File: src/rtl/riscv_mc_controller_pkg.sv
// Shared types and encodings for the multicycle RISC-V controller.
// States, opcodes and datapath select encodings used by the FSM and the ALU decoder.
package riscv_mc_controller_pkg;

  typedef enum logic [3:0] {
    S_FETCH,
    S_DECODE,
    S_MEMADR,
    S_MEMREAD,
    S_MEMWB,
    S_MEMWRITE,
    S_EXECUTER,
    S_EXECUTEI,
    S_ALUWB,
    S_BEQ,
    S_JAL,
    S_HALT
  } state_e;

  localparam logic [6:0] OP_LW    = 7'b0000011;
  localparam logic [6:0] OP_SW    = 7'b0100011;
  localparam logic [6:0] OP_RTYPE = 7'b0110011;
  localparam logic [6:0] OP_IALU  = 7'b0010011;
  localparam logic [6:0] OP_BEQ   = 7'b1100011;
  localparam logic [6:0] OP_JAL   = 7'b1101111;

  localparam logic [2:0] ALU_ADD = 3'b000;
  localparam logic [2:0] ALU_SUB = 3'b001;
  localparam logic [2:0] ALU_AND = 3'b010;
  localparam logic [2:0] ALU_OR  = 3'b011;
  localparam logic [2:0] ALU_SLT = 3'b101;

  localparam logic [1:0] RES_ALUOUT    = 2'b00;
  localparam logic [1:0] RES_DATA      = 2'b01;
  localparam logic [1:0] RES_ALURESULT = 2'b10;

  localparam logic [1:0] SRCA_PC    = 2'b00;
  localparam logic [1:0] SRCA_OLDPC = 2'b01;
  localparam logic [1:0] SRCA_RD1   = 2'b10;

  localparam logic [1:0] SRCB_RD2  = 2'b00;
  localparam logic [1:0] SRCB_IMM  = 2'b01;
  localparam logic [1:0] SRCB_FOUR = 2'b10;

  localparam logic [1:0] IMM_I = 2'b00;
  localparam logic [1:0] IMM_S = 2'b01;
  localparam logic [1:0] IMM_B = 2'b10;
  localparam logic [1:0] IMM_J = 2'b11;

  // Selector between the FSM and the ALU decoder.
  localparam logic [1:0] ALUOP_ADD   = 2'b00;
  localparam logic [1:0] ALUOP_SUB   = 2'b01;
  localparam logic [1:0] ALUOP_FUNCT = 2'b10;

  function automatic logic [1:0] imm_src(input logic [6:0] op);
    case (op)
      OP_SW:   return IMM_S;
      OP_BEQ:  return IMM_B;
      OP_JAL:  return IMM_J;
      default: return IMM_I;
    endcase
  endfunction

endpackage

File: src/rtl/riscv_alu_decoder.sv
// ALU operation decoder: fixed add/sub for the FSM, or funct3/funct7 decode for ALU instructions.
module riscv_alu_decoder
  import riscv_mc_controller_pkg::*;
(
  input  logic [1:0] aluop,
  input  logic [2:0] funct3,
  input  logic       funct7b5,
  input  logic       op5,
  output logic [2:0] ALUControl
);

  always_comb begin
    ALUControl = ALU_ADD;
    case (aluop)
      ALUOP_SUB: ALUControl = ALU_SUB;
      ALUOP_FUNCT: begin
        case (funct3)
          // op5 separates R-type from I-type, so addi never turns into sub.
          3'b000:  ALUControl = (funct7b5 & op5) ? ALU_SUB : ALU_ADD;
          3'b010:  ALUControl = ALU_SLT;
          3'b110:  ALUControl = ALU_OR;
          3'b111:  ALUControl = ALU_AND;
          default: ALUControl = ALU_ADD;
        endcase
      end
      default: ALUControl = ALU_ADD;
    endcase
  end

endmodule

File: src/rtl/riscv_mc_controller.sv
// Multicycle RISC-V control FSM (lw, sw, R-type, I-ALU, beq, jal; illegal opcodes halt).
// Optional MCCTRL_MEMREADY_EN: FETCH, MEMREAD and MEMWRITE wait for mem_ready.
module riscv_mc_controller
  import riscv_mc_controller_pkg::*;
(
  input  logic       clk,
  input  logic       reset,
  input  logic [6:0] op,
  input  logic [2:0] funct3,
  input  logic       funct7b5,
  input  logic       Zero,
  input  logic       mem_ready,
  output logic       PCWrite,
  output logic       AdrSrc,
  output logic       MemWrite,
  output logic       IRWrite,
  output logic       RegWrite,
  output logic [1:0] ResultSrc,
  output logic [1:0] ALUSrcA,
  output logic [1:0] ALUSrcB,
  output logic [1:0] ImmSrc,
  output logic [2:0] ALUControl,
  output logic       instr_done,
  output logic       halted
);

  state_e     state_q, state_d;
  logic       instr_done_q, instr_done_d;
  logic       mem_go;
  logic       pc_write, mem_write, ir_write, reg_write;
  logic [1:0] aluop;

`ifdef MCCTRL_MEMREADY_EN
  assign mem_go = mem_ready;
`else
  logic unused_mem_ready;
  assign unused_mem_ready = mem_ready;
  assign mem_go           = 1'b1;
`endif

  always_ff @(posedge clk or negedge reset) begin
    if (!reset) begin
      state_q      <= S_FETCH;
      instr_done_q <= 1'b0;
    end else begin
      state_q      <= state_d;
      instr_done_q <= instr_done_d;
    end
  end

  always_comb begin
    state_d = state_q;
    case (state_q)
      S_FETCH:    if (mem_go) state_d = S_DECODE;
      S_DECODE: begin
        case (op)
          OP_LW, OP_SW: state_d = S_MEMADR;
          OP_RTYPE:     state_d = S_EXECUTER;
          OP_IALU:      state_d = S_EXECUTEI;
          OP_BEQ:       state_d = S_BEQ;
          OP_JAL:       state_d = S_JAL;
          default:      state_d = S_HALT;
        endcase
      end
      // Only lw and sw reach MEMADR; bit 5 tells them apart.
      S_MEMADR:   state_d = op[5] ? S_MEMWRITE : S_MEMREAD;
      S_MEMREAD:  if (mem_go) state_d = S_MEMWB;
      S_MEMWRITE: if (mem_go) state_d = S_FETCH;
      S_MEMWB, S_ALUWB, S_BEQ:          state_d = S_FETCH;
      S_EXECUTER, S_EXECUTEI, S_JAL:    state_d = S_ALUWB;
      S_HALT:     state_d = S_HALT;
      default:    state_d = S_FETCH;
    endcase
  end

  always_comb begin
    instr_done_d = 1'b0;
    if (state_d == S_FETCH &&
        (state_q == S_MEMWB || state_q == S_MEMWRITE ||
         state_q == S_ALUWB || state_q == S_BEQ))
      instr_done_d = 1'b1;
  end

  always_comb begin
    pc_write  = 1'b0;
    AdrSrc    = 1'b0;
    mem_write = 1'b0;
    ir_write  = 1'b0;
    reg_write = 1'b0;
    ResultSrc = RES_ALUOUT;
    ALUSrcA   = SRCA_PC;
    ALUSrcB   = SRCB_RD2;
    aluop     = ALUOP_ADD;
    case (state_q)
      S_FETCH: begin
        ir_write  = mem_go;
        pc_write  = mem_go;
        ALUSrcA   = SRCA_PC;
        ALUSrcB   = SRCB_FOUR;
        ResultSrc = RES_ALURESULT;
      end
      S_DECODE: begin
        ALUSrcA = SRCA_OLDPC;
        ALUSrcB = SRCB_IMM;
      end
      S_MEMADR: begin
        ALUSrcA = SRCA_RD1;
        ALUSrcB = SRCB_IMM;
      end
      S_MEMREAD: AdrSrc = 1'b1;
      S_MEMWRITE: begin
        AdrSrc    = 1'b1;
        mem_write = mem_go;
      end
      S_MEMWB: begin
        ResultSrc = RES_DATA;
        reg_write = 1'b1;
      end
      S_EXECUTER: begin
        ALUSrcA = SRCA_RD1;
        ALUSrcB = SRCB_RD2;
        aluop   = ALUOP_FUNCT;
      end
      S_EXECUTEI: begin
        ALUSrcA = SRCA_RD1;
        ALUSrcB = SRCB_IMM;
        aluop   = ALUOP_FUNCT;
      end
      S_ALUWB:   reg_write = 1'b1;
      S_BEQ: begin
        ALUSrcA  = SRCA_RD1;
        ALUSrcB  = SRCB_RD2;
        aluop    = ALUOP_SUB;
        pc_write = Zero;
      end
      S_JAL: begin
        ALUSrcA  = SRCA_OLDPC;
        ALUSrcB  = SRCB_FOUR;
        pc_write = 1'b1;
      end
      default: ;
    endcase
  end

  riscv_alu_decoder u_alu_dec (
    .aluop     (aluop),
    .funct3    (funct3),
    .funct7b5  (funct7b5),
    .op5       (op[5]),
    .ALUControl(ALUControl)
  );

  // Enables are gated by reset so nothing is written while it is held low.
  assign PCWrite    = pc_write  & reset;
  assign IRWrite    = ir_write  & reset;
  assign MemWrite   = mem_write & reset;
  assign RegWrite   = reg_write & reset;
  assign ImmSrc     = imm_src(op);
  assign instr_done = instr_done_q;
  assign halted     = (state_q == S_HALT);

endmodule
File: config.mk
export PLATFORM = asap7
export DESIGN_NAME = riscv_mc_controller
export DESIGN_NICKNAME = d
export VERILOG_FILES = /design/src/rtl/riscv_mc_controller_pkg.sv /design/src/rtl/riscv_alu_decoder.sv /design/src/rtl/riscv_mc_controller.sv
export SDC_FILE = /design/constraint.sdc
export NUM_CORES = 1
export LEC_CHECK = 0
export BUFFER_PORTS_ARGS = -buffer_cell BUFx2_ASAP7_75t_R
export CAP_MARGIN = 40
export CORE_MARGIN = 1.2
export CORE_UTILIZATION = 30
export CORNER = TC
export DETAILED_ROUTE_END_ITERATION = 8
export PLACE_DENSITY = 0.63
export SLEW_MARGIN = 0
export SYNTH_ARGS = -nofsm -noshare
export SYNTH_HDL_FRONTEND = slang
export SYNTH_SLANG_ARGS = --single-unit
export TNS_END_PERCENT = 10
File: constraint.sdc
# times in ps, capacitances in fF
create_clock -name clk -period 590 [get_ports clk]
set_input_delay 177 -clock clk [delete_from_list [all_inputs] [get_ports clk]]
set_output_delay 177 -clock clk [all_outputs]
set_load 1 [all_outputs]
Yosys cells after proc, flatten, opt, wreduce, memory -nomap -nowiden
Cells that the tools add are included.

Equality and inequality tests: 22. Mux-type cells: 17. Bitwise operators: 5. Reduce and logical (&&, ||, !) cells: 16.

Operator list (count): $pmux W4 S6 (1); $pmux W4 S5 (1); $eq A4 B3 Y1 const B (4); $eq A4 B4 Y1 const B (4); $pmux W2 S2 (4); $eq A7 B6 Y1 const B (2); $eq A7 B7 Y1 const B (2); $pmux W3 S4 (1); $reduce_or A2 Y1 (6); $eq A4 B2 Y1 const B (2); $logic_not A4 Y1 (2); $eq A7 B2 Y1 const B (1); $eq A7 B5 Y1 const B (1); $eq A3 B3 Y1 const B (2); $mux W1 (6); $pmux W2 S3 (1); $pmux W3 S2 (1); $reduce_or A3 Y1 (2); $and A1 B1 Y1 (5); $eq A4 B1 Y1 const B (1); $reduce_or A4 Y1 (1); $eq A3 B2 Y1 const B (1); $logic_not A3 Y1 (1); $logic_or A1 B1 Y1 (3); 5 further kinds (5).

Register bits after elaboration: 5. Bits of input ports: 15. Output and inout bits: 18. Word-level logic and storage cells: 62.

Depth between registers and ports, before layout
Gate-level depths: netlist of the first run.

Depth in word-level cells: 7. Mapped depth: 5. Depth with buffers taken out: 4.

Modules after synthesis
From an unflattened synthesis of the first run, not the netlist that was laid out.

Cells, all modules: 81. Area, all modules: 9.069 µm².

Modules (own cells, without submodules): riscv_mc_controller (instances 1, cells an instance 71, area each 8.194 µm², seq. area each 1.895 µm²); riscv_alu_decoder (instances 1, cells an instance 10, area each 0.875 µm², seq. area each 0.000 µm²).

Worst setup path after synthesis of the first run
Ideal clock, no wire load.

Path type: in2out. Start point: input port op[3]. End point: output port ImmSrc[0]. Data arrival time: 263.2 ps. Required time: 413.0 ps. Path slack: 149.8 ps. Stages on the path: 4. Buffers on the path: 0. Cells stage by stage: NOR2x1 > AND4x2 > AOI21x1 > NOR3x1.

Cells in the longest elaborated chain, start to end: 2. Elaborated cells between the ends (all ways): 4. Classes of those cells: eq/ne (3); mux (1).

Ends and longest elaborated chain: from (decl) (line riscv_mc_controller.sv:8) `input logic [6:0] op,`; $eq A7 B7 Y1 or $eq A7 B6 Y1 (tied branches) (line riscv_mc_controller_pkg.sv:56) `case (op)`; $pmux W2 S3 * (line riscv_mc_controller_pkg.sv:56); to (decl) (line riscv_mc_controller.sv:21) `output logic [1:0] ImmSrc,`.

Every way passes the cells marked *; elsewhere a longest branch is shown, timed or not.

Worst setup path in the final report of the first run
Ends and elaborated chain as after synthesis.

==> flow_summary.ini, run 1 <==
[status]
status = finished, final reports clean

[clocking]
cts_setup_buffers = 0
hold_buffers = 0
clk_latency_ps = 35
ctsLongestPathBuffers = 2
htree_num_levels = 1
cts_root_buf = BUFx2
cts_tree = built
cts_buffers = 3
ctsResizeCount = 0
cts.sinks = 5
cts.clk_slew.worst_paths_ps = 12

[die]
die_w_um = 7.68
die_area_um2 = 59.0
start_util_pct = 31.1
die_h_um = 7.68
rows = 19
core-area_um2 = 26.9
pin_count = 33

[cells_and_area]
n_antenna_cell = 0
finalNonFillerCells = 148
fillers = 154
area_growth_syn_to_layout_pct = 39.4
nNetsFinal = 126
drive_above_1_share_pct = 50.0
final_core_util_pct = 43.4

[synth]
synth-async-reset-ratio_pct = 100
syn_inst = 75
netlist_top_cells_count = INVx1 (12), AND3x1 (10), AND2x2 (6)
synth_xor_area_share_pct = 5.75
syn_avg_cell_area_um2 = 0.112
yosysMostFrequentCell = INVx1
synth_warnings = 1
ys.flop_type = DFFASRHQNx1
yosysTopAreaCell = DFFASRHQNx1
synth.distinct_cells = 28
synth_fa_ha_area_share_pct = 0
ys_seq_area_share_pct = 22.6
ys_top_cells_by_area = DFFASRHQNx1 (23%), AND3x1 (10%), AND2x2 (6.3%)
yosys.area_share.simple_pct = 37.1
synth_comb_area_leader = simple AND/OR/NAND/NOR gates
yosysTopAreaCellShare_pct = 22.6
synth_compound_area_share_pct = 18.8
ys_ff_latch = 5
synth.cell_area_um2 = 8.37

[critical_path]
crit_buf_inv = 2
crit_path_end_kind = output pin
critPathArrivalTime_ps = 308
start_kind = primary input
crit_path_max_incr_delay_ps = 43
path_class = in -> out
worstPathMaxFanout = 3
critPathTopFamily = simple AND/OR/NAND/NOR gates
crit_chain = BUFx2 -> NOR2x1 -> AND4x2 -> AOI21x1 -> NOR3x1 -> BUFx2
worstPathRequired_ps = 413
crit_slowest_cell = AND4x2
cp_common_cell = BUFx2

[sta]
period_share_pct = 82.1
timing.final.ws_setup_ps = 105
slew_headroom_pct = 65.2
fin_crit_ps = 485
drv_slew = 0
tightest_slew_ps = 111
hold_viol = 0
skew_ps = 1.72
rsz0062_at_grt = false
setup_viol_count_final = 0
fmax_mhz = 2060
final.setup.tns_ps = 0

[placement]
numPortBuffers = 31
place_ws_ps = 104
dpl.cell_count = 144
gp_congestion = 0.454
dp_hpwl_um = 166

[global_route]
grt_max_degree = 16
grt_pass1_vias = 796
grt_usage_pct = 4.28
grt_first_pass_wirelength_um = 326
overflow = 0

[run]
max-cap-violations = 0

[drt]
drc = 0
vias_per_cell = 5.34
drt-m2-wl_um = 72
route.m3.wl_um = 86
drt-initial-drc-count = 7
vias = 791
wl_um = 194
drt-wirelength-per-cell_um = 1.31
detail_route.first_pass.iterations = 3
drtAntennaViolNets = 0
route.m4.wl_um = 25

[pwr]
peakVddDrop_mv = 3.56
power_uw = 113
powerDensity_nw_per_um2 = 9650
leakagePower_uw = 0.00907

[hold_path]
hold_path.class = reg -> reg
[metrics by stage]
| stage | area, µm² | hold WS [ps] |
|---|---|---|
| detailed placement | 11.4 | 113 |
| global placement | 11.4 | 114 |
| global route | 11.7 | 116 |
| CTS | 11.7 | 111 |
| floorplan | 8.54 | 92.3 |
| finish | 11.7 | 111 |
[final cells by class]
class | instances | area (µm²) | share of cell area, %
Sequential cell | 5 | 1.90 | 16.3
Tap cell | 38 | 1.11 | 9.50
Multi-Input combinational cell | 51 | 5.16 | 44.3
Inverter | 14 | 0.729 | 6.25
Timing Repair Buffer | 31 | 2.26 | 19.4
Tie cell | 5 | 0.219 | 1.88
Clock buffer | 4 | 0.292 | 2.50
[placed cells by master, fill, tap and decap left out]
cell type	n
AND2x2	6
AND3x1	10
AND3x2	1
AND4x1	2
AND4x2	1
AND5x1	2
AO21x1	5
AO221x2	1
AO32x1	2
AOI21x1	1
BUFx2	35
DFFASRHQNx1	5
INVx1	12
INVx2	1
INVx8	1
NAND2x1	3
NOR2x1	4
NOR3x1	1
OA211x2	1
OA21x2	5
OR3x1	2
OR4x1	1
TIEHIx1	5
XNOR2x2	1
XOR2x2	2
[path summary, 6_finish.rpt]
check	slack (ps)	startpoint	to	cells past startpoint
max	105	op[3]	ImmSrc[0]	6
min	111	state_q[1]	instr_done	1
max reg2reg	353	state_q[0]	state_q[0]	4
min reg2reg	111	state_q[1]	instr_done	1
max in group asynchronous	439	reset	state_q[0]	1
min in group asynchronous	138	reset	instr_done	1
[sequential cells by signal, summed over array words and instances (netlist names)]
name        cells
instr_done      1
state_q         4
[power by group]
part,switching (µW),total [µW],internal [µW],leakage (µW)
clock,3.87,10.6,6.77,0.000273
sequential,14.3,30.3,16.0,0.000821
combinational,27.5,71.6,44.1,0.00798
total,45.6,113,66.9,0.00907
[worst reg2reg max path: cells and delay by family, from the launching register on]
family	cells	stage delay, ps
compound gates	1	32
flops	1	99
buf+inv	1	22
simple gates	2	68
[metal layers]
metal  global-route usage, %  vias to the layer above  part of all wire, %
M6                         0                        0                    0
M5                      2.32                        0                  5.2
M1                         -                      320                    -
M4                      2.26                       11                   13
M7                         0                        -                    0
M3                      7.74                       54                   44
M2                      8.82                      406                   37
[kinds of logic after synthesis]
| logic type | count (synthesis) |
|---|---|
| other cells | 1 |
| simple gates | 33 |
| compound gates | 15 |
| xor+xnor | 3 |
| buf+inv | 18 |
| flops | 5 |
Power figures use the tool's default switching activity.
==> run 2: changes to the inputs <==
--- a/config.mk
+++ b/config.mk
@@ -5,13 +5,14 @@
 export SDC_FILE = /design/constraint.sdc
 export NUM_CORES = 1
 export LEC_CHECK = 0
+export ABC_AREA = 1
 export BUFFER_PORTS_ARGS = -buffer_cell BUFx2_ASAP7_75t_R
 export CAP_MARGIN = 40
 export CORE_MARGIN = 1.2
 export CORE_UTILIZATION = 30
 export CORNER = TC
 export DETAILED_ROUTE_END_ITERATION = 8
-export PLACE_DENSITY = 0.63
+export PLACE_DENSITY = 0.62
 export SLEW_MARGIN = 0
 export SYNTH_ARGS = -nofsm -noshare
 export SYNTH_HDL_FRONTEND = slang
==> constraint.sdc (replaced) <==
# times in ps, capacitances in fF
create_clock -name clk -period 490 [get_ports clk]
set_input_delay 147 -clock clk [delete_from_list [all_inputs] [get_ports clk]]
set_output_delay 147 -clock clk [all_outputs]
set_load 1 [all_outputs]
==> flow_summary.ini, run 2 <==
[synth]
syn_inst = 81
ys_ff_latch = 5
syn_avg_cell_area_um2 = 0.112
ys.flop_type = DFFASRHQNx1
synth.distinct_cells = 26
ys_seq_area_share_pct = 20.9
synth-async-reset-ratio_pct = 100
yosysTopAreaCellShare_pct = 20.9
synth_warnings = 1
synth.cell_area_um2 = 9.05
ys_top_cells_by_area = DFFASRHQNx1 (21%), AND3x1 (8.7%), NOR2x1 (8.7%)
netlist_top_cells_count = INVx1 (13), AND3x1 (9), NOR2x1 (9)
yosysTopAreaCell = DFFASRHQNx1
yosysMostFrequentCell = INVx1

[critical_path]
start_kind = primary input
crit_path_end_kind = output pin
worstPathRequired_ps = 343
critPathArrivalTime_ps = 276
reg2reg_from = state_q[1]
worstPathMaxFanout = 3
rrSetupSlack_ps = 278
rr_endpoint = state_q[1]
path_class = in -> out
rr_worst_depth = 5

[drt]
detail_route.first_pass.iterations = 2
wl_um = 196
drtAntennaViolNets = 0
vias = 779
drc = 0
drt-wirelength-per-cell_um = 1.26
vias_per_cell = 4.99
drt-initial-drc-count = 8

[cells_and_area]
nNetsFinal = 134
area_growth_syn_to_layout_pct = 39.1
max_flop_register = state_q
layout_commonest_cell = BUFx2
final_cell_mix = BUFx2 (35), INVx1 (13), NOR2x1 (9), AND3x1 (9)
n_antenna_cell = 0
drive_above_1_share_pct = 46.6
final_core_util_pct = 45.5
largest_reg_flops = 4

[run]
max-cap-violations = 0

[placement]
numPortBuffers = 31
dp_hpwl_um = 178
place_ws_ps = 67.5
gp_congestion = 0.456

[die]
core-area_um2 = 27.7
die_h_um = 7.89
die_w_um = 7.89
rows = 19
die_area_um2 = 62.3
pin_count = 33
start_util_pct = 32.7

[global_route]
grt_usage_pct = 4.20
grt_max_degree = 10
grtUsagem2_pct = 7.70
grt_util_m3_pct = 8.54
grt-busiest-layer = M3
grt_pass1_vias = 825
grt_use_m4_pct = 2.55
overflow = 0
grt_first_pass_wirelength_um = 342

[clocking]
cts_setup_buffers = 0
htree_num_levels = 1
cts.sinks = 5
cts_buffers = 3
clk_latency_ps = 35
cts_root_buf = BUFx2
ctsResizeCount = 0
cts.clk_slew.worst_paths_ps = 12
cts_tree = built
hold_buffers = 0
ctsLongestPathBuffers = 2

[hold_path]
min_from = state_q[1]
hold_path.class = reg -> reg
hold_depth = 1
min_to = instr_done

[pwr]
peakVddDrop_mv = 4.58
powerDensity_nw_per_um2 = 10700
leakagePower_uw = 0.00977

[sta]
final.setup.tns_ps = 0
hold_viol = 0
slew_headroom_pct = 73.5
skew_ps = 1.95
fmax_mhz = 2370
fin_crit_ps = 423
setup_viol_count_final = 0
drv_slew = 0
period_share_pct = 86.2
timing.final.ws_setup_ps = 67.4
tightest_slew_ps = 84.9
rsz0062_at_grt = false

[status]
status = finished, final reports clean
==> run 2: changes by cell type in the layout (fill, tap and decap cells not counted), sizes merged, moves of 3 or more <==
cell   delta
INV       +3
NAND2     +5
OA21      -5
NOR2      +7
==> run 2: critical path: stages <==
cell     delay, ps
BUFx2           17
AND2x2          24
NAND2x1         15
NOR2x1          17
OA211x2         35
BUFx2           21
==> run 2: routing by layer <==
metal / wire length (µm) / part of all wire [%]
M2: 69 / 35
M3: 89 / 45
M4: 26 / 13
M5: 11 / 5.6
M6: 0 / 0
M7: 0 / 0
==> run 2: logic make-up after synthesis <==
| group | Yosys count | share of synthesized area, % |
|---|---|---|
| other cells | 1 | 0.483 |
| simple gates | 42 | 48.6 |
| buf+inv | 19 | 12.7 |
| compound gates | 14 | 17.2 |
| flops | 5 | 20.9 |
==> run 2: through the flow <==
step | area (µm²) | power (µW) | hold slack (ps) | cells
6_report | 12.6 | 135 | 102 | 156
2_1_floorplan | 9.23 | 102 | 97.8 | 85
4_1_cts | 12.6 | 137 | 103 | 156
3_5_place_dp | 12.3 | 124 | 104 | 152
5_1_grt | 12.6 | 143 | 106 | 156
3_3_place_gp | 12.3 | 123 | 103 | 152
==> run 2: worst max path at each step <==
stage	to	slack, ps	cells past startpoint	from
global placement	ImmSrc[0]	68	6	op[0]
CTS	ImmSrc[0]	67	6	op[0]
detailed placement	ImmSrc[0]	67	6	op[0]
global route	ImmSrc[0]	63	6	op[0]
finish	ImmSrc[0]	67	6	op[0]
floorplan	ImmSrc[0]	111	4	op[0]
==> run 2: area by class of cell <==
class,count,area [µm²]
Sequential cell,5,1.90
Fill cell,166,15.1
Multi-Input combinational cell,56,5.96
Timing Repair Buffer,31,2.26
Clock buffer,4,0.292
Inverter,17,0.860
Tie cell,5,0.219
Tap cell,38,1.11
==> run 2: report_power, final <==
part / total (µW) / leakage [µW] / switching, µW / internal, µW
Clock: 12.8 / 0.000273 / 4.65 / 8.15
Sequential: 28.9 / 0.000818 / 9.94 / 19.0
Combinational: 93.0 / 0.00868 / 46.3 / 46.7
==> run 3: changes to the inputs <==
--- a/config.mk
+++ b/config.mk
@@ -13,6 +13,8 @@
 export CORNER = TC
 export DETAILED_ROUTE_END_ITERATION = 8
 export PLACE_DENSITY = 0.62
+export RECOVER_POWER = 50
+export SKIP_LAST_GASP = 1
 export SLEW_MARGIN = 0
 export SYNTH_ARGS = -nofsm -noshare
 export SYNTH_HDL_FRONTEND = slang
==> flow_summary.ini, run 3 (synthesis results as in run 2) <==
[status]
status = finished, final reports clean

[die]
die_h_um = 7.89
core-area_um2 = 27.7
die_w_um = 7.89
start_util_pct = 32.7
rows = 19
pin_count = 33
die_area_um2 = 62.3

[sta]
tightest_slew_ps = 84.9
fmax_mhz = 2370
hold_viol = 0
fin_crit_ps = 423
rsz0062_at_grt = false
skew_ps = 1.95
setup_viol_count_final = 0
slew_headroom_pct = 73.5
drv_slew = 0
final.setup.tns_ps = 0
period_share_pct = 86.2

[drt]
drt-initial-drc-count = 8
vias_per_cell = 4.99
vias = 779
drtAntennaViolNets = 0
wl_um = 196
drt-wirelength-per-cell_um = 1.26
drc = 0
detail_route.first_pass.iterations = 2

[critical_path]
crit_path_max_incr_delay_ps = 35
rr_endpoint = state_q[1]
critPathArrivalTime_ps = 276
cp_common_cell = BUFx2
crit_start = op[0]
path_class = in -> out
rrSetupSlack_ps = 278
start_kind = primary input
crit_chain = BUFx2 -> AND2x2 -> NAND2x1 -> NOR2x1 -> OA211x2 -> BUFx2
rr_worst_depth = 5
worstPathRequired_ps = 343
worstPathMaxFanout = 3
reg2reg_from = state_q[1]
crit_slowest_cell = OA211x2
crit_path_end_kind = output pin

[placement]
numPortBuffers = 31
gp_congestion = 0.456
dp_hpwl_um = 178

[cells_and_area]
largest_reg_flops = 4
final_cell_mix = BUFx2 (35), INVx1 (14), NOR2x1 (9), AND3x1 (9)
layout_commonest_cell = BUFx2
area_growth_syn_to_layout_pct = 39.0
drive_above_1_share_pct = 45.8
max_flop_register = state_q
nNetsFinal = 134
n_antenna_cell = 0
final_core_util_pct = 45.4

[clocking]
cts.clk_slew.worst_paths_ps = 11
hold_buffers = 0
ctsResizeCount = 0
cts_root_buf = BUFx2
cts_buffers = 3
ctsLongestPathBuffers = 2
htree_num_levels = 1
cts.sinks = 5
cts_setup_buffers = 0
clk_latency_ps = 35
cts_tree = built

[run]
max-cap-violations = 0

[hold_path]
hold_path.class = reg -> reg
min_to = state_q[0]
hold_depth = 3
min_from = state_q[2]

[global_route]
grt_pass1_vias = 825
grt_max_degree = 10
grt_usage_pct = 4.20
grt_first_pass_wirelength_um = 342
overflow = 0

[pwr]
powerDensity_nw_per_um2 = 10700
leakagePower_uw = 0.00974
peakVddDrop_mv = 4.57
run 3: cell types whose count changed in the layout (fill, tap and decap cells not counted):
cell and delta:
INVx1 +1, INVx2 -1
run 3: stage by stage:
stage	worst slack [ps]	total power, µW	area (µm²)	hold slack, ps	std cells
2_1_floorplan	111	102	9.23	97.8	85
3_3_place_gp	68.0	123	12.3	103	152
3_5_place_dp	67.5	124	12.3	104	152
4_1_cts	67.3	137	12.6	103	156
5_1_grt	62.9	142	12.6	104	156
6_report	67.4	134	12.6	99.3	156
run 3: how the worst max path moves through the flow:
stage / endpoint / slack, ps / cells past startpoint
after global routing: ImmSrc[0] / 63 / 6
after global placement: ImmSrc[0] / 68 / 6
after floorplan: ImmSrc[0] / 111 / 4
after detailed placement: ImmSrc[0] / 67 / 6
after CTS: ImmSrc[0] / 67 / 6
final: ImmSrc[0] / 67 / 6
run 3: power by group:
part	internal, µW	switching, µW
logic	46.6	46.3
registers	19.0	9.73
clock network	8.15	4.65
total	73.8	60.7
run 3: critical path: cells and delay by family:
kind            cells  cell delay [ps]
buf+inv             2               38
simple gates        3               55
compound gates      1               35
run 3: layout make-up:
type | instances | area (µm²)
clock buffer | 4 | 0.292
fill | 165 | 15.1
inverter | 17 | 0.846
multi-input combinational | 56 | 5.96
sequential | 5 | 1.90
tap | 38 | 1.11
tie | 5 | 0.219
timing repair buffer | 31 | 2.26
run 3: per-layer routing:
metal	track usage, %	vias to the layer above	part of all wire (%)	wire, µm
M3	8.54	39	45	89
M2	7.70	398	35	69
M4	2.55	12	13	26
M1	-	330	-	-
M6	0	0	0	0
M5	1.77	0	5.6	11
M7	0	-	0	0
